`config.mk`:
```
export PLATFORM = asap7
export DESIGN_NAME = fwd_hazard_unit
export DESIGN_NICKNAME = d
export VERILOG_FILES = /design/src/rtl/fwd_pkg.sv /design/src/rtl/fwd_hazard_unit_mdu_scoreboard.sv /design/src/rtl/fwd_hazard_unit.sv
export SDC_FILE = /design/constraint.sdc
export NUM_CORES = 1
export LEC_CHECK = 0
export BUFFER_PORTS_ARGS = -buffer_cell BUFx2_ASAP7_75t_R
export CAP_MARGIN = 0
export CELL_PAD_IN_SITES_DETAIL_PLACEMENT = 1
export CELL_PAD_IN_SITES_GLOBAL_PLACEMENT = 1
export CORE_UTILIZATION = 37
export CORNER = BC
export CTS_CLUSTER_DIAMETER = 25
export DETAILED_ROUTE_END_ITERATION = 10
export PLACE_DENSITY_LB_ADDON = 0.1
export SYNTH_ARGS = -nofsm -noshare
export SYNTH_HDL_FRONTEND = slang
export SYNTH_HIERARCHICAL = 1
export SYNTH_MINIMUM_KEEP_SIZE = 0
export SYNTH_SLANG_ARGS = --single-unit
export TNS_END_PERCENT = 1
```
`constraint.sdc`:
```
# times in ps, capacitances in fF
create_clock -name clk -period 260 [get_ports clk]
set_input_delay 52 -clock clk [delete_from_list [all_inputs] [get_ports clk]]
set_output_delay 52 -clock clk [all_outputs]
set_load 10 [all_outputs]
```
`src/rtl/fwd_pkg.sv`:
```
// fwd_pkg: forwarding select codes and MDU scoreboard state encoding
package fwd_pkg;
    localparam logic [1:0] FWD_RF     = 2'b00;
    localparam logic [1:0] FWD_MEM_WB = 2'b01;
    localparam logic [1:0] FWD_EX_MEM = 2'b10;
    typedef enum logic {RUN = 1'b0, BUSY = 1'b1} mdu_state_t;
endpackage

```
`src/rtl/fwd_hazard_unit_mdu_scoreboard.sv`:
```
// mdu_scoreboard: multi-cycle MDU busy counter with registered busy/done outputs
module mdu_scoreboard
    import fwd_pkg::*;
#(
    parameter int MDU_LAT = 32
) (
    input  logic clk,
    input  logic rst,
    input  logic i_start,
    output logic o_busy,
    output logic o_done
);
    localparam int CW = $clog2(MDU_LAT + 1);
    localparam logic [CW-1:0] ONE = CW'(1);
    localparam logic [CW-1:0] TWO = CW'(2);
    mdu_state_t r_state;
    logic [CW-1:0] r_cnt;
    logic r_busy;
    logic r_done;
    // a start (re)loads the full latency; done is raised for the cycle where the count is 1
    always_ff @(posedge clk) begin
        if (rst) begin
            r_state <= RUN;
            r_cnt   <= '0;
            r_busy  <= 1'b0;
            r_done  <= 1'b0;
        end else if (i_start) begin
            r_state <= BUSY;
            r_cnt   <= CW'(MDU_LAT);
            r_busy  <= 1'b1;
            r_done  <= (MDU_LAT == 1);
        end else if (r_state == BUSY) begin
            r_cnt   <= r_cnt - ONE;
            r_state <= (r_cnt == ONE) ? RUN : BUSY;
            r_busy  <= (r_cnt != ONE);
            r_done  <= (r_cnt == TWO);
        end
    end
    // the ID-stage stall must prevent a second MDU op while one is in flight
    assert property (@(posedge clk) disable iff (rst) !(i_start && r_state == BUSY));
    assign o_busy = r_busy;
    assign o_done = r_done;
endmodule

```
`src/rtl/fwd_hazard_unit.sv`:
```
// fwd_hazard_unit: operand forwarding, load-use and MDU stall control (optional stats: FWD_HAZARD_STATS_EN)
module fwd_hazard_unit
    import fwd_pkg::*;
#(
    parameter int REG_AW  = 5,
    parameter int NUM_SRC = 2,
    parameter int MDU_LAT = 32
) (
    input  logic                      clk,
    input  logic                      rst,
    input  logic [NUM_SRC*REG_AW-1:0] id_src_addr,
    input  logic [NUM_SRC-1:0]        id_src_use,
    input  logic                      id_hilo_use,
    input  logic [NUM_SRC*REG_AW-1:0] ex_src_addr,
    input  logic [NUM_SRC-1:0]        ex_src_use,
    input  logic                      id_ex_memread,
    input  logic [REG_AW-1:0]         id_ex_dst,
    input  logic                      mdu_start,
    input  logic                      ex_mem_regwrite,
    input  logic [REG_AW-1:0]         ex_mem_dst,
    input  logic                      mem_wb_regwrite,
    input  logic [REG_AW-1:0]         mem_wb_dst,
    output logic [2*NUM_SRC-1:0]      fwd_sel,
    output logic                      stall_pc,
    output logic                      stall_ifid,
    output logic                      bubble_idex,
    output logic                      mdu_busy,
    output logic                      mdu_done
`ifdef FWD_HAZARD_STATS_EN
    ,
    output logic [31:0]               stat_stall_cycles,
    output logic [31:0]               stat_fwd_events
`endif
);
    logic [2*NUM_SRC-1:0] w_fwd;
    logic [NUM_SRC-1:0]   w_ex_hit;
    logic [NUM_SRC-1:0]   w_wb_hit;
    logic [NUM_SRC-1:0]   w_lu_hit;
    logic                 w_lu;
    logic                 w_ms;
    logic                 w_busy;
    logic                 w_done;
    logic                 w_stall;

    for (genvar g = 0; g < NUM_SRC; g++) begin : g_src
        assign w_ex_hit[g] = ex_src_use[g] && ex_mem_regwrite && ex_mem_dst != '0
                             && ex_mem_dst == ex_src_addr[g*REG_AW +: REG_AW];
        assign w_wb_hit[g] = ex_src_use[g] && mem_wb_regwrite && mem_wb_dst != '0
                             && mem_wb_dst == ex_src_addr[g*REG_AW +: REG_AW];
        assign w_fwd[2*g +: 2] = w_ex_hit[g] ? FWD_EX_MEM : w_wb_hit[g] ? FWD_MEM_WB : FWD_RF;
        assign w_lu_hit[g] = id_src_use[g] && id_src_addr[g*REG_AW +: REG_AW] == id_ex_dst;
    end

    mdu_scoreboard #(.MDU_LAT(MDU_LAT)) u_mdu (
        .clk     (clk),
        .rst     (rst),
        .i_start (mdu_start),
        .o_busy  (w_busy),
        .o_done  (w_done)
    );

    assign w_lu    = id_ex_memread && id_ex_dst != '0 && |w_lu_hit;
    assign w_ms    = id_hilo_use && (w_busy || mdu_start);
    assign w_stall = !rst && (w_lu || w_ms);

    assign fwd_sel     = rst ? '0 : w_fwd;
    assign stall_pc    = w_stall;
    assign stall_ifid  = w_stall;
    assign bubble_idex = w_stall;
    assign mdu_busy    = !rst && w_busy;
    assign mdu_done    = !rst && w_done;

`ifdef FWD_HAZARD_STATS_EN
    logic [31:0] r_stall_cycles;
    logic [31:0] r_fwd_events;
    // saturating event counters for stall cycles and forwarded cycles
    always_ff @(posedge clk) begin
        if (rst) begin
            r_stall_cycles <= '0;
            r_fwd_events   <= '0;
        end else begin
            if (w_stall && r_stall_cycles != '1) r_stall_cycles <= r_stall_cycles + 32'd1;
            if (|w_fwd && r_fwd_events != '1) r_fwd_events <= r_fwd_events + 32'd1;
        end
    end
    assign stat_stall_cycles = r_stall_cycles;
    assign stat_fwd_events   = r_fwd_events;
`endif
endmodule

```
==> impl_metrics.json, run 1 <==
{
  "status": "finished clean",
  "vias": 1123,
  "tightest_slew_ps": 44.7,
  "synth_area_leader_cell": "XNOR2x2",
  "rows": 21,
  "gr-total-overflow": 0,
  "relSlewSlack_pct": 86.0,
  "slowest_delay_ps": 35,
  "cp-start-kind": "input port",
  "power.total_mw": 0.181,
  "comb_power_share_pct": 45.4,
  "synth_ff_type": "DFFHQNx1",
  "hold_slack_ps": 43.2,
  "yosys_warnings": 33,
  "worst-path-buf-inv": 2,
  "finalSetupViolations": 0,
  "grt_pass1_wl_microns": 528,
  "dr.pass1.iters": 2,
  "cts_buffers": 3,
  "yosysSeqAreaShare_pct": 20.1,
  "p_leak_nw": 12.6,
  "die_y_microns": 7.94,
  "postCtsHoldBufs": 0,
  "diodes": 0,
  "cp_max_fo": 3,
  "grt_usage_pct": 6.74,
  "clk_latency_ps": 29,
  "cp.required_ps": 208,
  "fmax_ghz": 4.17,
  "crit_slowest_cell": "OR5x1",
  "vdd_drop_max_uv": 5090,
  "port_buffers": 54,
  "power_frac_seq_pct": 33.0,
  "pwr-share-clk_pct": 21.5,
  "crit_type": "input port to output pin",
  "crit_top_cell": "BUFx2",
  "cts_setup_buffers": 0,
  "setup_ws_ps": 20.3,
  "cts-root-buf": "BUFx2",
  "cts_buffer_depth": 2,
  "n_fill_cell": 270,
  "synth-seq-cells": 9,
  "wl_m4_microns": 49,
  "globalplace.congestion": 0.499,
  "period_share_pct": 92.2,
  "place_ws_ps": 20.1,
  "top_layer": "M5",
  "internal_power_mw": 0.127,
  "hold_path_class": "input port to register",
  "timing.final.max_slew_violations": 0,
  "antenna_left": 0,
  "drive_gt1_share_pct": 68.8,
  "wl_m2_microns": 124,
  "area_growth_pct": 40.7,
  "ctsResizeCount": 0,
  "switching_share_pct": 29.8,
  "core_area_sq_um": 33.4,
  "finalClockSkew_ps": 1.63,
  "totalWireLength_microns": 328,
  "dr_wl_m3_microns": 137,
  "powerDensity_mw_per_mm2": 9840,
  "yosysUniqueCellTypes": 22,
  "drv_cap": 0,
  "viasPerCell": 5.73,
  "initial_core_util_pct": 39.1,
  "crit_chain": "BUFx2 > OR5x1 > NAND2x1 > OR4x1 > AND5x1 > BUFx2",
  "die_x_microns": 7.94,
  "cts_sinks": 9,
  "yosysTopAreaCellShare_pct": 25.8,
  "layout_min_cycle_time_ps": 240,
  "place_inst": 192,
  "fin_nets": 201,
  "synth_area_leaders": "XNOR2x2 (26%), DFFHQNx1 (20%), XOR2x2 (14%), AND2x2 (4.7%), AND4x1 (3.9%)",
  "grt_max_degree": 8,
  "grt_pass1_vias": 1232,
  "cts_tree": "built",
  "synth.net_count": 144,
  "dpl.hpwl_microns": 299,
  "htreeDepth": 1,
  "power_switching_mw": 0.0538,
  "critPathArrivalTime_ps": 188,
  "hold_viol_final": 0,
  "route.detailed.drc": 0,
  "critPathTopFamily": "simple AND/OR/NAND/NOR gates",
  "die_area_sq_um": 63.0,
  "syn_area_per_cell_sq_um": 0.133,
  "yosysMostFrequentCell": "XNOR2x2",
  "drt_iter0_drc": 1,
  "synthCells": 98,
  "synth.cell_area_sq_um": 13.0,
  "io_pins": 55,
  "async_flop_share_pct": 0,
  "clkTransAtPathRegs_ps": 13,
  "crit_path_end_kind": "output pin",
  "wl_per_cell_microns": 1.67,
  "rsz0062_at_grt": "no",
  "stdcell_count": 196,
  "seq_area_sq_um": 2.62,
  "finalSetupTns_ps": 0,
  "yosys-top-cells-count": "XNOR2x2 (21), XOR2x2 (11), DFFHQNx1 (9), AND2x2 (7), INVx1 (7)",
  "multi_input_area_sq_um": 9.91
}
## routing by layer
metal,vias up,GRT usage [%]
M7,-,0
M6,0,0
M5,0,2.00
M4,19,4.68
M3,74,13.0
M2,575,13.3
M1,455,-
## cells by family (layout without fill, tap and decap cells)
kind of cell	count (synthesis)	after routing	share of synthesized area, %
DFF	9	9	20.1
and+or+nand+nor	34	34	25.6
AOI/OAI and AO/OA	12	12	9.72
xor gates and xnor gates	33	33	40.7
buffers and inverters	10	66	3.91
## state kept, by name (all words and copies together), names as in the netlist
register       flops
u_mdu/o_busy       1
u_mdu/o_done       1
u_mdu/r_cnt        6
u_mdu/r_state      1
## area by class of cell
type | count | share of cell area [%]
Tap cell | 42 | 6.67
Clock buffer | 4 | 1.59
Sequential cell | 9 | 14.3
Multi-Input combinational cell | 79 | 54.0
Inverter | 8 | 1.99
Timing Repair Buffer | 54 | 21.4
## stage by stage
| stage | utilization (%) | cell area, sq um |
|---|---|---|
| 2_1_floorplan | - | 13.0 |
| 3_3_place_gp | 54.1 | 18.1 |
| 3_5_place_dp | 54.1 | 18.1 |
| 4_1_cts | 55.0 | 18.4 |
| 5_1_grt | 55.0 | 18.4 |
| 6_report | 55.0 | 18.4 |
## cells in the final DEF, fill, tap and decap left out, drive strengths merged
cell	count
AND2	7
AND3	4
AND4	6
AND5	3
AO21	2
AO32	2
AOI21	2
BUF	58
DFFHQN	9
INV	8
NAND2	2
NOR2	4
OA21	5
OA211	1
OR4	5
OR5	3
XNOR2	22
XOR2	11
## final timing paths
path	end	depth (start not counted)	slack [ps]	from
setup / recovery	fwd_sel[2]	6	20	ex_mem_dst[4]
hold reg to reg	u_mdu/o_busy	2	48	u_mdu/o_busy
hold / removal	u_mdu/r_cnt[5]	2	43	mdu_start
setup reg to reg	u_mdu/r_cnt[5]	4	118	u_mdu/r_cnt[3]
## power by group through the flow
stage                     registers (mW)  logic (mW)  clock network, mW
final                             0.0597      0.0821             0.0389
after global routing              0.0599      0.0850             0.0427
after CTS                         0.0597      0.0827             0.0400
after detailed placement          0.0613      0.0826                  0
after global placement            0.0612      0.0816                  0
after floorplan                   0.0609      0.0563                  0
(Power assumes the default switching activity.)
==> inputs of run 2 (changes only) <==
--- a/config.mk
+++ b/config.mk
@@ -14,6 +14,7 @@
 export CTS_CLUSTER_DIAMETER = 25
 export DETAILED_ROUTE_END_ITERATION = 10
 export PLACE_DENSITY_LB_ADDON = 0.1
+export RECOVER_POWER = 100
 export SYNTH_ARGS = -nofsm -noshare
 export SYNTH_HDL_FRONTEND = slang
 export SYNTH_HIERARCHICAL = 1
==> impl_metrics.json, run 2 (synthesis results as in run 1) <==
{
  "fin_nets": 201,
  "critPathTopFamily": "simple AND/OR/NAND/NOR gates",
  "grt_max_degree": 8,
  "hold_path_class": "input port to register",
  "vdd_drop_max_uv": 5080,
  "grt_usage_pct": 6.74,
  "mostFrequentLayoutCells": "BUFx2 (58), XNOR2x2 (21), XOR2x2 (11)",
  "vias": 1125,
  "totalWireLength_microns": 328,
  "globalplace.congestion": 0.499,
  "cts_buffer_depth": 2,
  "timing.final.max_slew_violations": 0,
  "p_leak_nw": 12.5,
  "area_growth_pct": 40.4,
  "ctsResizeCount": 0,
  "die_x_microns": 7.94,
  "cp_max_fo": 3,
  "postCtsHoldBufs": 0,
  "antenna_left": 0,
  "finalClockSkew_ps": 1.63,
  "largest_reg_flops": 6,
  "crit_top_cell": "BUFx2",
  "die_y_microns": 7.94,
  "finalSetupViolations": 0,
  "dr.pass1.iters": 2,
  "clkTransAtPathRegs_ps": 13,
  "fmax_ghz": 4.17,
  "io_pins": 55,
  "power_switching_mw": 0.0537,
  "period_share_pct": 92.2,
  "cp-start-kind": "input port",
  "pwr-share-clk_pct": 21.6,
  "switching_share_pct": 29.8,
  "drive_gt1_share_pct": 67.5,
  "crit_slowest_cell": "OR5x1",
  "core_area_sq_um": 33.4,
  "rsz0062_at_grt": "no",
  "layout_commonest_cell": "BUFx2",
  "wl_per_cell_microns": 1.67,
  "initial_core_util_pct": 39.1,
  "cp.required_ps": 208,
  "grt_pass1_vias": 1232,
  "layout_min_cycle_time_ps": 240,
  "status": "finished clean",
  "relSlewSlack_pct": 86.0,
  "cts_sinks": 9,
  "comb_power_share_pct": 45.4,
  "critPathArrivalTime_ps": 188,
  "gr-total-overflow": 0,
  "htreeDepth": 1,
  "die_area_sq_um": 63.0,
  "cts-root-buf": "BUFx2",
  "crit_chain": "BUFx2 > OR5x1 > NAND2x1 > OR4x1 > AND5x1 > BUFx2",
  "crit_type": "input port to output pin",
  "hold_viol_final": 0,
  "cts_setup_buffers": 0,
  "drv_cap": 0,
  "clk_latency_ps": 29,
  "largest_register": "u_mdu/r_cnt",
  "dpl.hpwl_microns": 299,
  "cts_tree": "built",
  "powerDensity_mw_per_mm2": 9840,
  "finalSetupTns_ps": 0,
  "worst-path-buf-inv": 2,
  "crit_path_end_kind": "output pin",
  "internal_power_mw": 0.127,
  "power_frac_seq_pct": 33.0,
  "port_buffers": 54,
  "rows": 21,
  "route.detailed.drc": 0,
  "slowest_delay_ps": 35,
  "hold_slack_ps": 43.2,
  "grt_pass1_wl_microns": 528,
  "viasPerCell": 5.74,
  "diodes": 0,
  "drt_iter0_drc": 1,
  "final_util_pct": 54.9,
  "cts_buffers": 3,
  "tightest_slew_ps": 44.7
}
==> run 2: changes by cell type in the layout (fill, tap and decap cells not counted) <==
cell    previous run  this run
AND3x2             1         0
AND3x1             3         4
INVx1              7         8
INVx2              1         0
==> run 2: worst paths after layout <==
path,slack [ps],endpoint,cells after the start,start
worst max-delay path,20,fwd_sel[2],6,ex_mem_dst[4]
worst min-delay path,43,u_mdu/r_cnt[5],2,mdu_start
worst max register to register,111,u_mdu/r_cnt[3],4,u_mdu/r_state
worst min register to register,48,u_mdu/o_busy,2,u_mdu/o_busy
==> run 2: area by class of cell <==
| cell class | count | area (sq um) |
|---|---|---|
| clock buffers | 4 | 0.292 |
| fillers | 270 | 15.0 |
| inverters | 8 | 0.350 |
| multi-input cells | 79 | 9.90 |
| flip-flops and latches | 9 | 2.62 |
| well taps | 42 | 1.22 |
| repair buffers | 54 | 3.94 |
==> run 2: metrics by stage <==
step | total power, mW | setup slack [ps] | instance area (sq um) | instances
2_1_floorplan | 0.117 | 21.5 | 13.0 | 98
6_report | 0.180 | 20.3 | 18.3 | 196
5_1_grt | 0.187 | 16.0 | 18.3 | 196
3_3_place_gp | 0.143 | 20.2 | 18.1 | 192
4_1_cts | 0.182 | 19.8 | 18.4 | 196
3_5_place_dp | 0.144 | 20.1 | 18.1 | 192
==> run 2: power by group through the flow <==
stage                     clock (mW)  combinational [mW]  sequential [mW]
after floorplan                    0              0.0563           0.0609
after global placement             0              0.0816           0.0612
after detailed placement           0              0.0826           0.0613
after CTS                     0.0400              0.0827           0.0597
after global routing          0.0427              0.0848           0.0598
final                         0.0389              0.0818           0.0595
==> run 2: metal layers <==
layer  GRT usage [%]  part of all wire [%]  vias up  wire length [microns]
M1                 -                     -      455                      -
M2              13.3                    38      577                    124
M3              13.0                    42       74                    137
M4              4.68                    15       19                     49
M5              2.00                   5.2        0                     17
M6                 0                     0        0                      0
M7                 0                     0        -                      0
==> inputs of run 3 (changes only) <==
--- a/config.mk
+++ b/config.mk
@@ -5,11 +5,12 @@
 export SDC_FILE = /design/constraint.sdc
 export NUM_CORES = 1
 export LEC_CHECK = 0
+export ABC_AREA = 1
 export BUFFER_PORTS_ARGS = -buffer_cell BUFx2_ASAP7_75t_R
 export CAP_MARGIN = 0
 export CELL_PAD_IN_SITES_DETAIL_PLACEMENT = 1
 export CELL_PAD_IN_SITES_GLOBAL_PLACEMENT = 1
-export CORE_UTILIZATION = 37
+export CORE_UTILIZATION = 39
 export CORNER = BC
 export CTS_CLUSTER_DIAMETER = 25
 export DETAILED_ROUTE_END_ITERATION = 10
==> impl_metrics.json, run 3 <==
{
  "yosysTopAreaCellShare_pct": 20.8,
  "clk_latency_ps": 29,
  "cts_buffer_depth": 2,
  "totalWireLength_microns": 384,
  "largest_reg_flops": 6,
  "core_area_sq_um": 39.6,
  "port_buffers": 54,
  "rows": 23,
  "crit_type": "input port to output pin",
  "yosys-top-cells-count": "NAND2x1 (22), XNOR2x2 (21), INVx1 (14), NOR2x1 (12), DFFHQNx1 (9)",
  "vdd_drop_max_uv": 2040,
  "hold_viol_final": 0,
  "final_util_pct": 54.7,
  "cts_setup_buffers": 0,
  "yosysMostFrequentCell": "NAND2x1",
  "powerDensity_mw_per_mm2": 9020,
  "timing.final.max_slew_violations": 0,
  "dr.pass1.iters": 2,
  "area_growth_pct": 33.5,
  "finalSetupViolations": 0,
  "viasPerCell": 5.40,
  "relSlewSlack_pct": 83.6,
  "synth.net_count": 181,
  "synth.cell_area_sq_um": 16.2,
  "cts-root-buf": "BUFx2",
  "initial_core_util_pct": 41.0,
  "yosysUniqueCellTypes": 27,
  "antenna_left": 0,
  "grt_usage_pct": 7.18,
  "cp_max_fo": 4,
  "rsz0062_at_grt": "no",
  "tightest_slew_ps": 52.6,
  "cts_tree": "built",
  "mostFrequentLayoutCells": "BUFx2 (58), NAND2x1 (22), XNOR2x2 (21)",
  "grt_pass1_wl_microns": 623,
  "synth_area_leaders": "XNOR2x2 (21%), DFFHQNx1 (16%), NAND2x1 (12%), NOR2x1 (6.5%), AOI21x1 (5.0%)",
  "async_flop_share_pct": 0,
  "critPathArrivalTime_ps": 180,
  "htreeDepth": 1,
  "fin_nets": 239,
  "finalSetupTns_ps": 0,
  "ctsResizeCount": 0,
  "syn_area_per_cell_sq_um": 0.120,
  "cp-start-kind": "input port",
  "die_x_microns": 8.45,
  "synth-seq-cells": 9,
  "p_leak_nw": 14.0,
  "dpl.hpwl_microns": 365,
  "drive_gt1_share_pct": 52.6,
  "r2r_cells": 5,
  "synth_ff_type": "DFFHQNx1",
  "io_pins": 55,
  "hold_depth": 3,
  "yosys_warnings": 33,
  "drv_cap": 0,
  "crit_path_end_kind": "output pin",
  "synthCells": 135,
  "diodes": 0,
  "layout_commonest_cell": "BUFx2",
  "die_area_sq_um": 71.4,
  "drt_iter0_drc": 19,
  "fmax_ghz": 4.31,
  "route.detailed.drc": 0,
  "hold_path_class": "input port to register",
  "finalClockSkew_ps": 2.04,
  "yosysSeqAreaShare_pct": 16.2,
  "vias": 1286,
  "cts_sinks": 9,
  "postCtsHoldBufs": 0,
  "synth_area_leader_cell": "XNOR2x2",
  "grt_pass1_vias": 1424,
  "die_y_microns": 8.45,
  "wl_per_cell_microns": 1.61,
  "status": "finished clean",
  "cts_buffers": 3,
  "period_share_pct": 89.2,
  "grt_max_degree": 7,
  "cp.required_ps": 208,
  "clkTransAtPathRegs_ps": 15,
  "gr-total-overflow": 0,
  "largest_register": "u_mdu/r_cnt",
  "globalplace.congestion": 0.517,
  "layout_min_cycle_time_ps": 232
}
==> run 3: cell count changes after synthesis, sizes merged, moves of 3 or more <==
cell / previous run / this run
OAI21: 0 / 4
XOR2: 11 / 5
NAND2: 2 / 23
INV: 8 / 16
AND5: 3 / 0
OR5: 3 / 0
NOR3: 0 / 3
AOI21: 2 / 7
NOR2: 4 / 14
==> run 3: final cells by class <==
cell class	count	area (sq um)
fill	320	17.9
multi-input combinational	108	12.7
timing repair buffer	55	4.02
sequential	9	2.62
tap	46	1.34
inverter	16	0.700
clock buffer	4	0.292
==> run 3: final timing paths <==
path	startpoint	endpoint	slack (ps)
setup / recovery	ex_mem_dst[1]	fwd_sel[0]	28
hold reg to reg	u_mdu/o_busy	u_mdu/o_busy	46
hold / removal	mdu_start	u_mdu/r_cnt[5]	43
setup reg to reg	u_mdu/r_state	u_mdu/r_cnt[3]	112
==> run 3: routing by layer <==
layer / track usage (%) / wire (microns) / vias to the layer above
M5: 2.77 / 31 / 0
M4: 4.14 / 40 / 29
M6: 0 / 0 / 0
M3: 15.1 / 181 / 70
M7: 0 / 0 / -
M2: 13.1 / 130 / 641
M1: - / - / 546
==> run 3: cell families after synthesis <==
logic type | share of synthesized area (%)
AND/OR/NAND/NOR | 39.2
XOR/XNOR | 25.7
AO/OA/AOI/OAI | 13.2
buffers and inverters | 5.67
flip-flops | 16.2
==> run 3: critical path: stages <==
cell and delay, ps:
BUFx2 15, OR2x2 18, OR4x1 28, NAND2x1 21, NOR2x2 12, NOR2x2 7, BUFx2 26
==> run 3: power by group <==
| part | total [mW] | leakage, nW | internal, mW | switching [mW] |
|---|---|---|---|---|
| registers | 0.0591 | 1.45 | 0.0557 | 0.00338 |
| clock network | 0.0399 | 0.174 | 0.0204 | 0.0195 |
| logic | 0.0962 | 12.4 | 0.0498 | 0.0464 |
==> run 3: stage by stage <==
stage | hold WS [ps] | std cells | cell area, sq um | total power, mW | setup slack (ps)
3_3_place_gp | 44.6 | 234 | 21.4 | 0.157 | 28.6
6_report | 43.4 | 238 | 21.7 | 0.195 | 28.0
4_1_cts | 43.3 | 238 | 21.7 | 0.197 | 27.7
3_5_place_dp | 45.1 | 234 | 21.4 | 0.158 | 27.7
5_1_grt | 43.6 | 238 | 21.7 | 0.202 | 23.2
2_1_floorplan | 43.3 | 135 | 16.2 | 0.129 | 33.7
